This design was run with modified .lib files in place of the original ASAP7 PDK's. Gate delays, capacitances and power were changed (see the excerpt below), so these are not the results of the original ASAP7. The PDK's .lef, .gds and wire RC files are unchanged.

===== config.mk =====
export PLATFORM = asap7
export DESIGN_NAME = bask_bit_framer
export DESIGN_NICKNAME = d
export VERILOG_FILES = /design/src/rtl/bask_pkg.sv /design/src/rtl/bit_timer.sv /design/src/rtl/bask_bit_framer.sv
export SDC_FILE = /design/constraint.sdc
export NUM_CORES = 1
export LEC_CHECK = 0
export BUFFER_PORTS_ARGS = -buffer_cell BUFx2_ASAP7_75t_R
export CAP_MARGIN = 40
export CELL_PAD_IN_SITES_DETAIL_PLACEMENT = 1
export CELL_PAD_IN_SITES_GLOBAL_PLACEMENT = 2
export CORE_MARGIN = 1
export CORE_UTILIZATION = 40
export CORNER = TC
export DETAILED_ROUTE_END_ITERATION = 8
export PLACE_DENSITY = 0.84
export SYNTH_ARGS = -nofsm -noshare
export SYNTH_HDL_FRONTEND = slang
export SYNTH_SLANG_ARGS = --single-unit
export TC_NLDM_LIB_FILES = /design/modified/asap7sc7p5t_AO_RVT_TT_nldm_211120.lib /design/modified/asap7sc7p5t_INVBUF_RVT_TT_nldm_220122.lib /design/modified/asap7sc7p5t_OA_RVT_TT_nldm_211120.lib /design/modified/asap7sc7p5t_SIMPLE_RVT_TT_nldm_211120.lib /design/modified/asap7sc7p5t_SEQ_RVT_TT_nldm_220123.lib
export TNS_END_PERCENT = 1

===== constraint.sdc =====
# times in ps, capacitances in fF
create_clock -name clk -period 480 [get_ports clk]
set_input_delay 96 -clock clk [delete_from_list [all_inputs] [get_ports clk]]
set_output_delay 96 -clock clk [all_outputs]
set_load 3 [all_outputs]

===== src/rtl/bask_pkg.sv =====
// Shared types and defaults for the BASK transmit path.
package bask_pkg;

   typedef enum logic [1:0] {
      IDLE,
      PREAMBLE,
      DATA,
      GUARD
   } frame_state_t;

   localparam int   BASK_CLKS_PER_BIT   = 50;
   localparam int   BASK_DATA_W         = 8;
   localparam logic BASK_PREAMBLE_FIRST = 1'b1;

   function automatic int max_int(input int a, input int b);
      return (a > b) ? a : b;
   endfunction

endpackage


===== src/rtl/bit_timer.sv =====
// Bit period timer: counts clock cycles within one frame bit while running.
module bit_timer
   import bask_pkg::*;
#(
   parameter int CLKS_PER_BIT = BASK_CLKS_PER_BIT
) (
   input  logic clk,
   input  logic rst,
   input  logic run,
   output logic tick
);

   localparam int            CW   = $clog2(CLKS_PER_BIT);
   localparam logic [CW-1:0] LAST = CW'(CLKS_PER_BIT - 1);

   logic [CW-1:0] count;

   // Held at zero while idle so the first bit of a frame gets a full period.
   always_ff @(posedge clk) begin
      if (!rst || !run) begin
         count <= '0;
      end else if (count == LAST) begin
         count <= '0;
      end else begin
         count <= count + CW'(1);
      end
   end

   assign tick = run && (count == LAST);

endmodule


===== src/rtl/bask_bit_framer.sv =====
// Frames parallel words (preamble, MSB-first data, guard bit) into a serial bit stream.
module bask_bit_framer
   import bask_pkg::*;
#(
   parameter int DATA_W       = BASK_DATA_W,
   parameter int CLKS_PER_BIT = BASK_CLKS_PER_BIT,
   parameter int PREAMBLE_LEN = 4
) (
   input  logic              clk,
   input  logic              rst,
   input  logic [DATA_W-1:0] data_in,
   input  logic              data_valid,
   output logic              data_ready,
   output logic              bit_out,
   output logic              bit_strobe,
   output logic              busy
);

   localparam int            IW        = $clog2(max_int(PREAMBLE_LEN, DATA_W) + 1);
   localparam logic [IW-1:0] PRE_LAST  = IW'((PREAMBLE_LEN > 0) ? PREAMBLE_LEN - 1 : 0);
   localparam logic [IW-1:0] DATA_LAST = IW'(DATA_W - 1);

   frame_state_t      state;
   frame_state_t      state_next;
   logic [DATA_W-1:0] shreg;
   logic [IW-1:0]     bit_idx;
   logic              tick;
   logic              accept;
   logic              bit_first;
   logic              level;

   // Handshake: a word transfers on any rising edge with data_valid and data_ready both high.
   assign accept = data_valid && data_ready;

   bit_timer #(
      .CLKS_PER_BIT(CLKS_PER_BIT)
   ) u_timer (
      .clk (clk),
      .rst (rst),
      .run (busy),
      .tick(tick)
   );

   always_ff @(posedge clk) begin
      if (!rst) begin
         state <= IDLE;
      end else begin
         state <= state_next;
      end
   end

   always_comb begin
      state_next = state;
      case (state)
         IDLE: begin
            if (accept) begin
               state_next = (PREAMBLE_LEN > 0) ? PREAMBLE : DATA;
            end
         end
         PREAMBLE: begin
            if (tick && (bit_idx == PRE_LAST)) begin
               state_next = DATA;
            end
         end
         DATA: begin
            if (tick && (bit_idx == DATA_LAST)) begin
               state_next = GUARD;
            end
         end
         GUARD: begin
            if (tick) begin
               state_next = IDLE;
            end
         end
         default: state_next = IDLE;
      endcase
   end

   always_comb begin
      busy       = (state != IDLE);
      data_ready = (state == IDLE);
      level      = 1'b0;
      case (state)
         PREAMBLE: level = BASK_PREAMBLE_FIRST ^ bit_idx[0];
         DATA:     level = shreg[DATA_W-1];
         default:  level = 1'b0;
      endcase
   end

   // Outputs trail the FSM by one register stage, so the first bit lands one cycle after accept.
   always_ff @(posedge clk) begin
      if (!rst) begin
         shreg      <= '0;
         bit_idx    <= '0;
         bit_first  <= 1'b0;
         bit_out    <= 1'b0;
         bit_strobe <= 1'b0;
      end else begin
         bit_out    <= level;
         bit_strobe <= bit_first;
         bit_first  <= accept || (tick && (state_next != IDLE));
         if (accept) begin
            shreg   <= data_in;
            bit_idx <= '0;
         end else if (tick) begin
            if (state_next != state) begin
               bit_idx <= '0;
            end else begin
               bit_idx <= bit_idx + IW'(1);
            end
            if (state == DATA) begin
               shreg <= shreg << 1;
            end
         end
      end
   end

endmodule


===== asap7_excerpts/config.mk =====
# Some lines of asap7/config.mk
# A value set with ?= is a default, which the design's own settings replace.
export DONT_USE_CELLS          = *x1p*_ASAP7* *xp*_ASAP7*
export DONT_USE_CELLS          += SDF* ICG*
export PLACE_DENSITY ?= 0.60
export MIN_ROUTING_LAYER       ?= M2
export MIN_CLK_ROUTING_LAYER   ?= M4
export MAX_ROUTING_LAYER       ?= M7

===== asap7_excerpts/tech.lef =====
# Some lines of asap7/lef/asap7_tech_1x_201209.lef
LAYER M2
  TYPE ROUTING ;
  DIRECTION HORIZONTAL ;
  WIDTH 0.018 ;
  PITCH 0.045 0.036 ;
END M2
LAYER M3
  TYPE ROUTING ;
  DIRECTION VERTICAL ;
  PITCH 0.036 ;
  WIDTH 0.018 ;
END M3
LAYER M4
  TYPE ROUTING ;
  DIRECTION HORIZONTAL ;
  PITCH 0.048 ;
  WIDTH 0.024 ;
END M4
LAYER M5
  TYPE ROUTING ;
  DIRECTION VERTICAL ;
  PITCH 0.048 ;
  WIDTH 0.024 ;
END M5
LAYER M6
  TYPE ROUTING ;
  DIRECTION HORIZONTAL ;
  PITCH 0.064 ;
  WIDTH 0.032 ;
END M6
LAYER M7
  TYPE ROUTING ;
  DIRECTION VERTICAL ;
  PITCH 0.064 ;
  WIDTH 0.032 ;
  TYPE ROUTING ;
  DIRECTION VERTICAL ;
END M7
# Some lines of asap7/lef/asap7sc7p5t_28_R_1x_220121a.lef
SITE asap7sc7p5t
  CLASS CORE ;
  SIZE 0.054 BY 0.270 ;
END asap7sc7p5t

===== asap7_excerpts/setRC.tcl =====
# Some lines of asap7/setRC.tcl
# Resistance in kohm and capacitance in fF, per um of wire. Final timing uses extracted values instead.
set_layer_rc -layer M2 -resistance 4.62311E-02 -capacitance 1.84542E-01
set_layer_rc -layer M3 -resistance 3.63251E-02 -capacitance 1.53955E-01
set_layer_rc -layer M4 -resistance 2.03083E-02 -capacitance 1.89434E-01
set_layer_rc -layer M5 -resistance 1.93005E-02 -capacitance 1.71593E-01
set_layer_rc -layer M6 -resistance 1.18619E-02 -capacitance 1.76146E-01
set_layer_rc -layer M7 -resistance 1.25311E-02 -capacitance 1.47030E-01
set_wire_rc -signal -resistance 3.23151E-02 -capacitance 1.73323E-01
set_wire_rc -clock -resistance 5.13971E-02 -capacitance 1.44549E-01

===== asap7_excerpts/modified/cells.lib =====
/* Modified .lib (not the original ASAP7 values) */
/* An excerpt, not the whole library; the values are the modified ones that the flow read. It holds,
   for a selection of cell families, the type with the most total area after synthesis. Some cells
   of the worst setup path after synthesis are included. Some of that path's arcs have their delay
   table, with only the index points near the path's slews and loads. Where several tables fit an
   arc's edges, the slowest sets its delay; tables that set no delay on this path are left out.
   Further tables are examples, with their first few index points only. Units and nominal
   conditions, the same in each file, are given once. Other cells, attributes and tables are
   omitted. */
/* /design/modified/asap7sc7p5t_AO_RVT_TT_nldm_211120.lib (modified) */
library (asap7sc7p5t_AO_RVT_TT_nldm_211120) {
  delay_model : table_lookup;
  capacitive_load_unit (1,ff);
  leakage_power_unit : "1pW";
  time_unit : "1ps";
  voltage_unit : "1V";
  input_threshold_pct_fall : 50;
  input_threshold_pct_rise : 50;
  nom_voltage : 0.7;
  output_threshold_pct_fall : 50;
  output_threshold_pct_rise : 50;
  slew_lower_threshold_pct_fall : 10;
  slew_lower_threshold_pct_rise : 10;
  slew_upper_threshold_pct_fall : 90;
  slew_upper_threshold_pct_rise : 90;
  lu_table_template (delay_template_7x7_x1) {
    variable_1 : input_net_transition;
    variable_2 : total_output_net_capacitance;
  }
  cell (AO21x1_ASAP7_75t_R) {
    area : 0.08748;
    leakage_power () {
      value : 237.813;
    }
    pin (Y) {
      direction : output;
      function : "(A1 * A2) + (B)";
      max_capacitance : 46.08;
      timing () {
        related_pin : "A1";
        timing_sense : positive_unate;
        timing_type : combinational;
        cell_rise (delay_template_7x7_x1) {
          index_1 ("5, 10");
          index_2 ("0.72, 1.44");
          values ( \
            "18.6796, 22.346", \
            "19.9208, 23.5854" \
          );
        }
      }
    }
    pin (A1) {
      direction : input;
      capacitance : 0.717272;
    }
    pin (A2) {
      direction : input;
      capacitance : 0.735326;
    }
    pin (B) {
      direction : input;
      capacitance : 0.736251;
    }
  }
}
/* /design/modified/asap7sc7p5t_INVBUF_RVT_TT_nldm_220122.lib (modified) */
library (asap7sc7p5t_INVBUF_RVT_TT_nldm_211120) {
  lu_table_template (delay_template_7x7_x1) {
    variable_1 : input_net_transition;
    variable_2 : total_output_net_capacitance;
  }
  cell (BUFx2_ASAP7_75t_R) {
    area : 0.0729;
    leakage_power () {
      value : 304.23;
    }
    pin (Y) {
      direction : output;
      function : "A";
      max_capacitance : 92.16;
      timing () {
        related_pin : "A";
        timing_sense : positive_unate;
        timing_type : combinational;
        cell_rise (delay_template_7x7_x1) {
          index_1 ("5, 10, 20");
          index_2 ("1.44, 2.88, 5.76");
          values ( \
            "21.0811, 25.2085, 32.646", \
            "23.294, 27.3347, 34.9085", \
            "27.3155, 31.3834, 38.7882" \
          );
        }
      }
    }
    pin (A) {
      direction : input;
      capacitance : 0.641135;
    }
  }
  cell (INVx1_ASAP7_75t_R) {
    area : 0.04374;
    leakage_power () {
      value : 70.0876;
    }
    pin (Y) {
      direction : output;
      function : "!A";
      max_capacitance : 46.08;
      timing () {
        related_pin : "A";
        timing_sense : negative_unate;
        timing_type : combinational;
        cell_rise (delay_template_7x7_x1) {
          index_1 ("5, 10, 20");
          index_2 ("0.72, 1.44, 2.88");
          values ( \
            "5.73293, 8.16824, 12.9277", \
            "7.22047, 9.6412, 14.3697", \
            "9.62236, 12.6729, 17.5666" \
          );
        }
      }
    }
    pin (A) {
      direction : input;
      capacitance : 0.694319;
    }
  }
}
/* /design/modified/asap7sc7p5t_OA_RVT_TT_nldm_211120.lib (modified) */
library (asap7sc7p5t_OA_RVT_TT_nldm_211120) {
  lu_table_template (delay_template_7x7_x1) {
    variable_1 : input_net_transition;
    variable_2 : total_output_net_capacitance;
  }
  power_lut_template (power_template_7x7_x1) {
    variable_1 : input_transition_time;
    variable_2 : total_output_net_capacitance;
  }
  cell (OAI21x1_ASAP7_75t_R) {
    area : 0.11664;
    leakage_power () {
      value : 203.123;
    }
    pin (Y) {
      direction : output;
      function : "(!A1 * !A2) + (!B)";
      max_capacitance : 46.08;
      timing () {
        related_pin : "A1";
        timing_sense : negative_unate;
        timing_type : combinational;
        cell_rise (delay_template_7x7_x1) {
          index_1 ("5, 10");
          index_2 ("0.72, 1.44, 2.88");
          values ( \
            "10.4349, 13.3132, 19.0256", \
            "11.9671, 14.8743, 20.6227" \
          );
        }
      }
      internal_power () {
        related_pin : "B";
        when : "(!A1 * A2)";
        rise_power (power_template_7x7_x1) {
          index_1 ("5, 10");
          index_2 ("0.72, 1.44, 2.88");
          values ( \
            "0.275413, 0.278371, 0.283124", \
            "0.267391, 0.272748, 0.274695" \
          );
        }
      }
    }
    pin (A1) {
      direction : input;
      capacitance : 1.01228;
    }
    pin (A2) {
      direction : input;
      capacitance : 0.866772;
    }
    pin (B) {
      direction : input;
      capacitance : 1.13813;
    }
  }
}
/* /design/modified/asap7sc7p5t_SIMPLE_RVT_TT_nldm_211120.lib (modified) */
library (asap7sc7p5t_SIMPLE_RVT_TT_nldm_211120) {
  lu_table_template (delay_template_7x7_x1) {
    variable_1 : input_net_transition;
    variable_2 : total_output_net_capacitance;
  }
  power_lut_template (power_template_7x7_x1) {
    variable_1 : input_transition_time;
    variable_2 : total_output_net_capacitance;
  }
  cell (AND3x1_ASAP7_75t_R) {
    area : 0.08748;
    leakage_power () {
      value : 129.98;
    }
    pin (Y) {
      direction : output;
      function : "(A * B * C)";
      max_capacitance : 46.08;
      internal_power () {
        related_pin : "C";
        rise_power (power_template_7x7_x1) {
          index_1 ("5, 10, 20");
          index_2 ("0.72, 1.44");
          values ( \
            "0.0711509, 0.0742546", \
            "0.0688111, 0.0717726", \
            "0.0653618, 0.0680487" \
          );
        }
      }
    }
    pin (A) {
      direction : input;
      capacitance : 0.701808;
    }
    pin (B) {
      direction : input;
      capacitance : 0.658088;
    }
    pin (C) {
      direction : input;
      capacitance : 0.657225;
    }
  }
  cell (AND3x2_ASAP7_75t_R) {
    area : 0.10206;
    pin (Y) {
      direction : output;
      function : "(A * B * C)";
      max_capacitance : 92.16;
      timing () {
        related_pin : "C";
        timing_sense : positive_unate;
        timing_type : combinational;
        cell_rise (delay_template_7x7_x1) {
          index_1 ("10, 20, 40");
          index_2 ("1.44, 2.88, 5.76");
          values ( \
            "40.6682, 46.5064, 56.1921", \
            "43.0949, 48.9214, 58.6254", \
            "47.4832, 53.3761, 63.097" \
          );
        }
      }
    }
    pin (A) {
      direction : input;
      capacitance : 0.702645;
    }
    pin (B) {
      direction : input;
      capacitance : 0.655458;
    }
    pin (C) {
      direction : input;
      capacitance : 0.695096;
    }
  }
  cell (NAND2x1_ASAP7_75t_R) {
    area : 0.08748;
    leakage_power () {
      value : 130.467;
    }
    pin (Y) {
      direction : output;
      function : "(!A) + (!B)";
      max_capacitance : 46.08;
      timing () {
        related_pin : "A";
        timing_sense : negative_unate;
        timing_type : combinational;
        cell_fall (delay_template_7x7_x1) {
          index_1 ("40, 80");
          index_2 ("0.72, 1.44, 2.88");
          values ( \
            "18.3791, 22.6696, 29.8949", \
            "22.6364, 28.5129, 37.7596" \
          );
        }
      }
    }
    pin (A) {
      direction : input;
      capacitance : 1.03969;
    }
    pin (B) {
      direction : input;
      capacitance : 1.03985;
    }
  }
  cell (NOR2x1_ASAP7_75t_R) {
    area : 0.08748;
    leakage_power () {
      value : 97.6547;
    }
    pin (Y) {
      direction : output;
      function : "(!A * !B)";
      max_capacitance : 46.08;
      timing () {
        related_pin : "A";
        timing_sense : negative_unate;
        timing_type : combinational;
        cell_rise (delay_template_7x7_x1) {
          index_1 ("5, 10");
          index_2 ("0.72, 1.44, 2.88");
          values ( \
            "8.54645, 11.13, 16.2197", \
            "9.93105, 12.535, 17.6512" \
          );
        }
      }
    }
    pin (A) {
      direction : input;
      capacitance : 1.34182;
    }
    pin (B) {
      direction : input;
      capacitance : 1.36302;
    }
  }
  cell (OR3x1_ASAP7_75t_R) {
    area : 0.08748;
    leakage_power () {
      value : 130.398;
    }
    pin (Y) {
      direction : output;
      function : "(A) + (B) + (C)";
      max_capacitance : 46.08;
    }
    pin (A) {
      direction : input;
      capacitance : 0.715726;
    }
    pin (B) {
      direction : input;
      capacitance : 0.669205;
    }
    pin (C) {
      direction : input;
      capacitance : 0.669551;
    }
  }
  cell (OR5x1_ASAP7_75t_R) {
    area : 0.11664;
    pin (Y) {
      direction : output;
      function : "(A) + (B) + (C) + (D) + (E)";
      max_capacitance : 46.08;
      timing () {
        related_pin : "E";
        timing_sense : positive_unate;
        timing_type : combinational;
        cell_fall (delay_template_7x7_x1) {
          index_1 ("10, 20, 40, 80");
          index_2 ("1.44, 2.88, 5.76");
          values ( \
            "62.2822, 71.171, 85.6417", \
            "64.5879, 73.4694, 87.9377", \
            "68.5459, 77.4149, 91.8814", \
            "74.562, 83.5547, 98.1544" \
          );
        }
      }
    }
    pin (A) {
      direction : input;
      capacitance : 0.62516;
    }
    pin (B) {
      direction : input;
      capacitance : 0.568297;
    }
    pin (C) {
      direction : input;
      capacitance : 0.566287;
    }
    pin (D) {
      direction : input;
      capacitance : 0.56705;
    }
    pin (E) {
      direction : input;
      capacitance : 0.612192;
    }
  }
  cell (OR5x2_ASAP7_75t_R) {
    area : 0.13122;
    pin (Y) {
      direction : output;
      function : "(A) + (B) + (C) + (D) + (E)";
      max_capacitance : 92.16;
      timing () {
        related_pin : "E";
        timing_sense : positive_unate;
        timing_type : combinational;
        cell_fall (delay_template_7x7_x1) {
          index_1 ("5, 10, 20, 40");
          index_2 ("1.44, 2.88, 5.76");
          values ( \
            "67.9302, 74.276, 84.2135", \
            "69.3407, 75.6817, 85.614", \
            "71.6637, 78.0139, 87.908", \
            "75.5414, 81.8969, 91.8087" \
          );
        }
      }
    }
    pin (A) {
      direction : input;
      capacitance : 0.625697;
    }
    pin (B) {
      direction : input;
      capacitance : 0.568068;
    }
    pin (C) {
      direction : input;
      capacitance : 0.565837;
    }
    pin (D) {
      direction : input;
      capacitance : 0.567674;
    }
    pin (E) {
      direction : input;
      capacitance : 0.612494;
    }
  }
  cell (XNOR2x1_ASAP7_75t_R) {
    area : 0.17496;
    pin (Y) {
      direction : output;
      function : "(A * B) + (!A * !B)";
      max_capacitance : 46.08;
      timing () {
        related_pin : "B";
        timing_sense : negative_unate;
        timing_type : combinational;
        when : "!A";
        cell_rise (delay_template_7x7_x1) {
          index_1 ("20, 40");
          index_2 ("0.72, 1.44");
          values ( \
            "13.4143, 16.4148", \
            "16.8438, 20.4075" \
          );
        }
      }
    }
    pin (A) {
      direction : input;
      capacitance : 1.86906;
    }
    pin (B) {
      direction : input;
      capacitance : 1.86511;
    }
  }
  cell (XOR2x2_ASAP7_75t_R) {
    area : 0.16038;
    leakage_power () {
      value : 497.734;
    }
    pin (Y) {
      direction : output;
      function : "(A * !B) + (!A * B)";
      max_capacitance : 92.16;
    }
    pin (A) {
      direction : input;
      capacitance : 1.13263;
    }
    pin (B) {
      direction : input;
      capacitance : 1.1956;
    }
  }
}
/* /design/modified/asap7sc7p5t_SEQ_RVT_TT_nldm_220123.lib (modified) */
library (asap7sc7p5t_SEQ_RVT_TT_nldm_220123) {
  lu_table_template (delay_template_7x7) {
    variable_1 : input_net_transition;
    variable_2 : total_output_net_capacitance;
  }
  power_lut_template (passive_power_template_7x1) {
    variable_1 : input_transition_time;
  }
  cell (DFFHQNx1_ASAP7_75t_R) {
    area : 0.2916;
    leakage_power () {
      value : 512.314;
    }
    pin (QN) {
      direction : output;
      function : "IQN";
      max_capacitance : 46.08;
      timing () {
        related_pin : "CLK";
        timing_sense : non_unate;
        timing_type : rising_edge;
        cell_rise (delay_template_7x7) {
          index_1 ("5, 10, 20");
          index_2 ("2.88, 5.76");
          values ( \
            "51.9346, 63.5122", \
            "53.4422, 65.0182", \
            "56.2773, 67.8543" \
          );
        }
      }
    }
    pin (CLK) {
      direction : input;
      capacitance : 0.541199;
      internal_power () {
        when : "(!D * !QN)";
        fall_power (passive_power_template_7x1) {
          index_1 ("5, 10");
          values ( \
            "0.510715, 0.50766" \
          );
        }
      }
    }
    pin (D) {
      direction : input;
      capacitance : 0.637057;
    }
    ff (IQN,IQNN) {
      clocked_on : "CLK";
      next_state : "!D";
    }
  }
}

(results with the modified .lib)
Word-level counts from Yosys, hierarchy flattened

Index checks and enable logic that the tools add are counted.

Memory bits (writable): 0
Memory bits (read-only): 0
Memories: 0
Bits in latches: 0
Word-level logic and storage cells: 45
Flip-flop bits (word level): 23

Multiply operators: 0
Order comparisons: 0
Reductions and logical operators: 17
$add $sub $neg: 2
Equality and inequality tests: 7
Multiplexer cells: 10
Div/mod/pow operators: 0
Bitwise gates (word level): 2
Shifts and indexed selects: 0

Operators by type and width:

| cell                                           | count |
|---|---|
| 2-to-1 mux 8 bit                               | 3 |
| 2-to-1 mux 2 bit                               | 4 |
| one-hot mux 2 bit (4 select lines)             | 1 |
| nonzero test 2 bit                             | 4 |
| adder 6 x 1 -> 6 bit (second input constant)   | 1 |
| == test 6 bit (second input constant)          | 1 |
| logical AND 1 bit                              | 5 |
| adder 4 x 1 -> 4 bit (second input constant)   | 1 |
| == test 2 bit (second input constant)          | 2 |
| == test 4 x 2 -> 1 bit (second input constant) | 1 |
| == test 4 x 3 -> 1 bit (second input constant) | 1 |
| 2-to-1 mux 4 bit                               | 1 |
| OR reduction 2 bit                             | 2 |
| == test 2 x 1 -> 1 bit (second input constant) | 1 |
| logical NOT 1 bit                              | 2 |
| logical NOT 2 bit                              | 1 |
| logical OR 1 bit                               | 2 |
| inequality test 2 bit                          | 1 |
| NOT 1 bit                                      | 2 |
| one-hot mux 1 bit (2 select lines)             | 1 |
| AND reduction 2 bit                            | 1 |

Longest topological paths before layout

Depth after elaboration: 8
Depth in mapped cells: 6
Depth with buffers taken out: 5

By module

Synthesis repeated with hierarchy kept, for this count alone.

Cell total of the unflattened synthesis: 146
Area total of the unflattened synthesis: 18.167 um^2

Modules (own cells, without submodules):

| module          | cells an instance | area an instance (um^2) | instances | seq. area each (um^2) |
|---|---|---|---|---|
| bask_bit_framer | 115               | 13.895                  | 1         | 4.957 |
| bit_timer       | 31                | 4.272                   | 1         | 1.750 |

Worst setup path after synthesis

No wires, ideal clock.

Path type: register to register
Start: register u_timer.count[1]
End: register bit_idx[3]
Arrival: 288.9 ps
Path slack: 172.8 ps
Buffers on the path: 0
Setup time: 18.3 ps
Cell stages (with the launch flop): 6
Cells stage by stage: DFFHQNx1 > NAND2x1 > OR5x2 > OR5x1 > XNOR2x1 > AND3x2

Longest elaborated chain between the ends: 7
Elaborated cells between the ends (all ways): 10

Ends and longest elaborated chain:

| item                                        | line                                         | source |
|---|---|---|
| from (decl)                                 | bit_timer.sv:16                              | `logic [CW-1:0] count;` |
| from (signal assigned)                      | bit_timer.sv:25                              | `count <= count + CW'(1);` |
| == test 6 bit *                             | bit_timer.sv:29                              | `assign tick = run && (count == LAST);` |
| logical AND 1 bit *                         | bit_timer.sv:29                              |  |
| logical AND 1 bit, on equally long branches | bask_bit_framer.sv:66, bask_bit_framer.sv:61 |  |
| 2-to-1 mux 2 bit, on equally long branches  | bask_bit_framer.sv:66, bask_bit_framer.sv:61 |  |
| one-hot mux 2 bit (4 select lines)          | bask_bit_framer.sv:54                        | `case (state)` |
| inequality test 2 bit                       | bask_bit_framer.sv:106                       | `if (state_next != state) begin` |
| 2-to-1 mux 4 bit                            | bask_bit_framer.sv:106                       |  |
| to (signal assigned)                        | bask_bit_framer.sv:109                       | `bit_idx <= bit_idx + IW'(1);` |
| to (decl)                                   | bask_bit_framer.sv:26                        | `logic [IW-1:0] bit_idx;` |

Every way passes the cells marked *; elsewhere a longest branch is shown, timed or not.
A chain may end at the register's enable or synchronous reset.

Worst setup path in the final report

Start: register state[1]
End: output port busy

Longest elaborated chain between the ends: 1

Ends and longest elaborated chain:

| item                   | line                  | source |
|---|---|---|
| from (decl)            | bask_bit_framer.sv:23 | `frame_state_t state;` |
| from (signal assigned) | bask_bit_framer.sv:48 | `state <= state_next;` |
| nonzero test 2 bit     | bask_bit_framer.sv:80 | `busy = (state != IDLE);` |
| to (decl)              | bask_bit_framer.sv:16 | `output logic busy` |

Every way passes these cells.

The excerpt's cells in the synthesized netlist

Cells by type:

| cell type        | count | area of all instances (um^2) |
|---|---|---|
| DFFHQNx1         | 23    | 6.707 |
| AND3x1           | 16    | 1.400 |
| OAI21x1          | 9     | 1.050 |
| OR3x1            | 12    | 1.050 |
| AO21x1           | 9     | 0.787 |
| NAND2x1          | 7     | 0.612 |
| NOR2x1           | 7     | 0.612 |
| XOR2x2           | 3     | 0.481 |
| BUFx2            | 6     | 0.437 |
| INVx1            | 9     | 0.394 |
| XNOR2x1          | 1     | 0.175 |
| OR5x2            | 1     | 0.131 |
| OR5x1            | 1     | 0.117 |
| AND3x2           | 1     | 0.102 |
| other types (11) | 22    | 2.289 |
| total            | 127   | 16.344 |

Slew, load and delay along the worst setup path after synthesis

No wires, ideal clock.

Path type: register to register
Clock arrival at the launching flip-flop: 0.0 ps

Arc by arc:

| cell type | arc     | edge in and out | slew at the input (ps) | fanout | output load (fF) | cell delay (ps) |
|---|---|---|---|---|---|---|
| DFFHQNx1  | CLK->QN | rise->rise      | 0.0                    | 5      | 4.37             | 56.4 |
| NAND2x1   | A->Y    | rise->fall      | 42.9                   | 1      | 0.61             | 18.0 |
| OR5x2     | E->Y    | fall->fall      | 18.8                   | 6      | 4.71             | 84.0 |
| OR5x1     | E->Y    | fall->fall      | 39.4                   | 2      | 2.52             | 75.1 |
| XNOR2x1   | B->Y    | fall->rise      | 35.7                   | 1      | 0.70             | 16.0 |
| AND3x2    | C->Y    | rise->rise      | 18.1                   | 1      | 0.64             | 39.4 |

Arrival: 288.9 ps
Data required time: 461.7 ps
Path slack: 172.8 ps

(results with the modified .lib)
==> run_results.csv <==
group,metric,value,unit
final_layout,fillCellCount,278,
global_routing,overflow,0,
clock_tree,worstSkewPairLatency,64,ps
yosys,yosysUniqueCellTypes,25,
final_layout,drive_gt1_share,27.01,%
clock_tree,cts.sinks,23,
sta,setup_tns,0,ps
place,place_congestion,0.4648,
yosys,yosysMostFrequentCell,"DFFHQNx1",
clock_tree,path_clk_slew,56,ps
place,dp.cells,179,
clock_tree,htreeDepth,1,
final_layout,layout.cells.non_filler,183,
global_routing,grt.total_usage,5.411,%
sta,slew_headroom,59.84,%
critical_path,critical_path.max_fanout,9,
yosys,synthArstFlopShare,0,%
place,dp_hpwl,213.5,um
final_layout,syn_to_final_growth,13.29,%
clock_tree,cts_made_buffers,3,
pwr,leakagePower,28.34,nW
detailed_routing,routedWlPerCell,1.519,um
detailed_routing,drt_pre_antenna_iters,2,
flow_run,max_cap_violations,0,
yosys,synth_ff_type,"DFFHQNx1",
yosys,yosysSeqAreaShare,41.03,%
detailed_routing,wl,278,um
yosys,synth.top_cell.area_share,41.03,%
yosys,synth_top_cell_by_area,"DFFHQNx1",
floorplan,coreArea,39.23,um^2
floorplan,rows,23,
clock_tree,cts_resized,0,
critical_path,critical_path_class,"reg2out",
floorplan,die_h,8.392,um
clock_tree,cts_setup_buffers,0,
sta,layout_min_cycle_time,355.3,ps
min_path,hold_class,"reg2reg",
yosys,syn_area,16.34,um^2
yosys,yosys-top-cells-count,"DFFHQNx1, AND3x1, OR3x1",
critical_path,required,384,ps
yosys,postSynthCellCount,127,
outcome,outcome,"finished, final reports clean",
detailed_routing,ant_nets,0,
place,io_buffers,14,
global_routing,grt_max_degree,16,
floorplan,io_pins,15,
yosys,yosysWarningCount,1,
critical_path,cp.arrival,259,ps
yosys,syn-num-nets,138,
detailed_routing,num_vias,1076,
detailed_routing,viasPerCell,5.880,
clock_tree,root_buffer,"BUFx2",
yosys,synth_seq_cells,23,
pwr,vdd_drop_max,1.408,mV
sta,setup_viol,0,
detailed_routing,drc,0,
clock_tree,cts_buffer_depth,2,
sta,fin_skew,7.337,ps
final_layout,nets,149,
global_routing,grt_pass1_vias,1137,
sta,worst-slew-pin-transition,128.5,ps
yosys,synthTopCellsByArea,"DFFHQNx1, AND3x1, OAI21x1",
detailed_routing,drtIter0Drc,38,
final_layout,diodes,0,
sta,rsz0062_at_grt,"no",
sta,slew_violations,0,
critical_path,end_kind,"primary output",
clock_tree,postCtsHoldBufs,0,
yosys,syn-mean-instance-area,0.1287,um^2
global_routing,grt_pass1_wl,482,um
sta,max_freq,2.815,GHz
critical_path,startpoint_type,"flop",
pwr,powerDensity,4905,nW/um^2
pwr,finalPower,0.09082,mW
floorplan,initial_utilization,41.66,%
sta,hold_viol_final,0,
sta,period_share,74.01,%
floorplan,die-area,70.43,um^2
clock_tree,cts_tree,"built",
floorplan,die_w,8.392,um
-- through the flow --
stage | utilization (%) | hold slack [ps] | setup slack [ps] | cell area [um^2]
global route | 47.19 | 46.35 | 112.9 | 18.52
finish | 47.19 | 44.38 | 124.7 | 18.52
floorplan | - | 44.28 | 172.8 | 16.34
detailed placement | 46.12 | 45.36 | 137.8 | 18.09
global placement | 46.12 | 44.87 | 143.3 | 18.09
CTS | 47.19 | 44.82 | 122.7 | 18.52
-- state kept, by name, indices dropped and copies added, names as in the netlist --
register / flops
bit_idx: 4
bit_first: 1
shreg: 8
state: 2
bit_out: 1
bit_strobe: 1
u_timer.count: 6
-- cells by family after synthesis --
logic type	after synthesis	share of synthesized area, %
buffers and inverters	17	6.155
and+or+nand+nor	56	31.22
DFF	23	41.03
AOI/OAI and AO/OA	27	17.57
xor gates and xnor gates	4	4.014
-- where the power goes --
group,switching (mW),total (mW),internal [mW],leakage [nW]
Combinational,0.00570,0.00912,0.00341,15.8
Sequential,0.00191,0.0539,0.0520,11.4
Clock,0.0196,0.0278,0.00822,1.14
-- final timing paths --
kind | startpoint | slack (ps) | to | depth (start not counted)
worst max-delay path | state[1]$_SDFF_PN0_ | 125 | busy | 3
worst min-delay path | bit_first$_SDFF_PN0_ | 44 | bit_strobe$_SDFF_PN0_ | 1
worst max register to register | u_timer.count[1]$_SDFF_PP0_ | 134 | bit_idx[3]$_SDFFE_PP0P_ | 5
worst min register to register | bit_first$_SDFF_PN0_ | 44 | bit_strobe$_SDFF_PN0_ | 1
-- final cells by class --
class	count	area, um^2	area share [%]
Clock buffer	4	0.4228	2.283
Inverter	9	0.3937	2.126
Multi-Input combinational cell	87	8.631	46.61
Sequential cell	23	6.707	36.22
Tap cell	46	1.341	7.244
Timing Repair Buffer	14	1.021	5.512
-- cell usage in the layout (no fill, tap or decap) --
| cell type | synthesis | final |
|---|---|---|
| AND2x2 | 4 | 4 |
| AND4x2 | 1 | 1 |
| AOI211x1 | 1 | 1 |
| AND3x1 | 16 | 16 |
| BUFx10 | 0 | 1 |
| NAND2x1 | 7 | 7 |
| OR2x2 | 2 | 2 |
| OR4x1 | 1 | 1 |
| XOR2x2 | 3 | 3 |
| OR5x1 | 1 | 1 |
| INVx1 | 9 | 9 |
| OR5x2 | 1 | 1 |
| NOR2x1 | 7 | 7 |
| AND5x1 | 2 | 2 |
| XNOR2x1 | 1 | 1 |
| AND4x1 | 1 | 1 |
| OAI21x1 | 9 | 9 |
| OA21x2 | 5 | 5 |
| OA211x2 | 2 | 2 |
| AOI21x1 | 1 | 1 |
| OR3x1 | 12 | 12 |
| AO21x1 | 9 | 9 |
| DFFHQNx1 | 23 | 23 |
| BUFx2 | 6 | 17 |
| AND3x2 | 1 | 1 |
-- routing by layer --
metal / share of wire (%) / GRT usage (%) / vias to the layer above / wire length (um)
M7: 0 / 0 / - / 0
M6: 0 / 0 / 0 / 0
M5: 3.6 / 1.890 / 0 / 10
M4: 5.0 / 1.681 / 9 / 14
M3: 50 / 11.37 / 33 / 138
M2: 41 / 11.35 / 576 / 114
M1: - / - / 458 / -
-- critical path: stages, from the launching register on --
cell and delay (ps):
DFFHQNx1 79, AND2x2 56, INVx1 22, BUFx2 37
(Power assumes the default switching activity.)
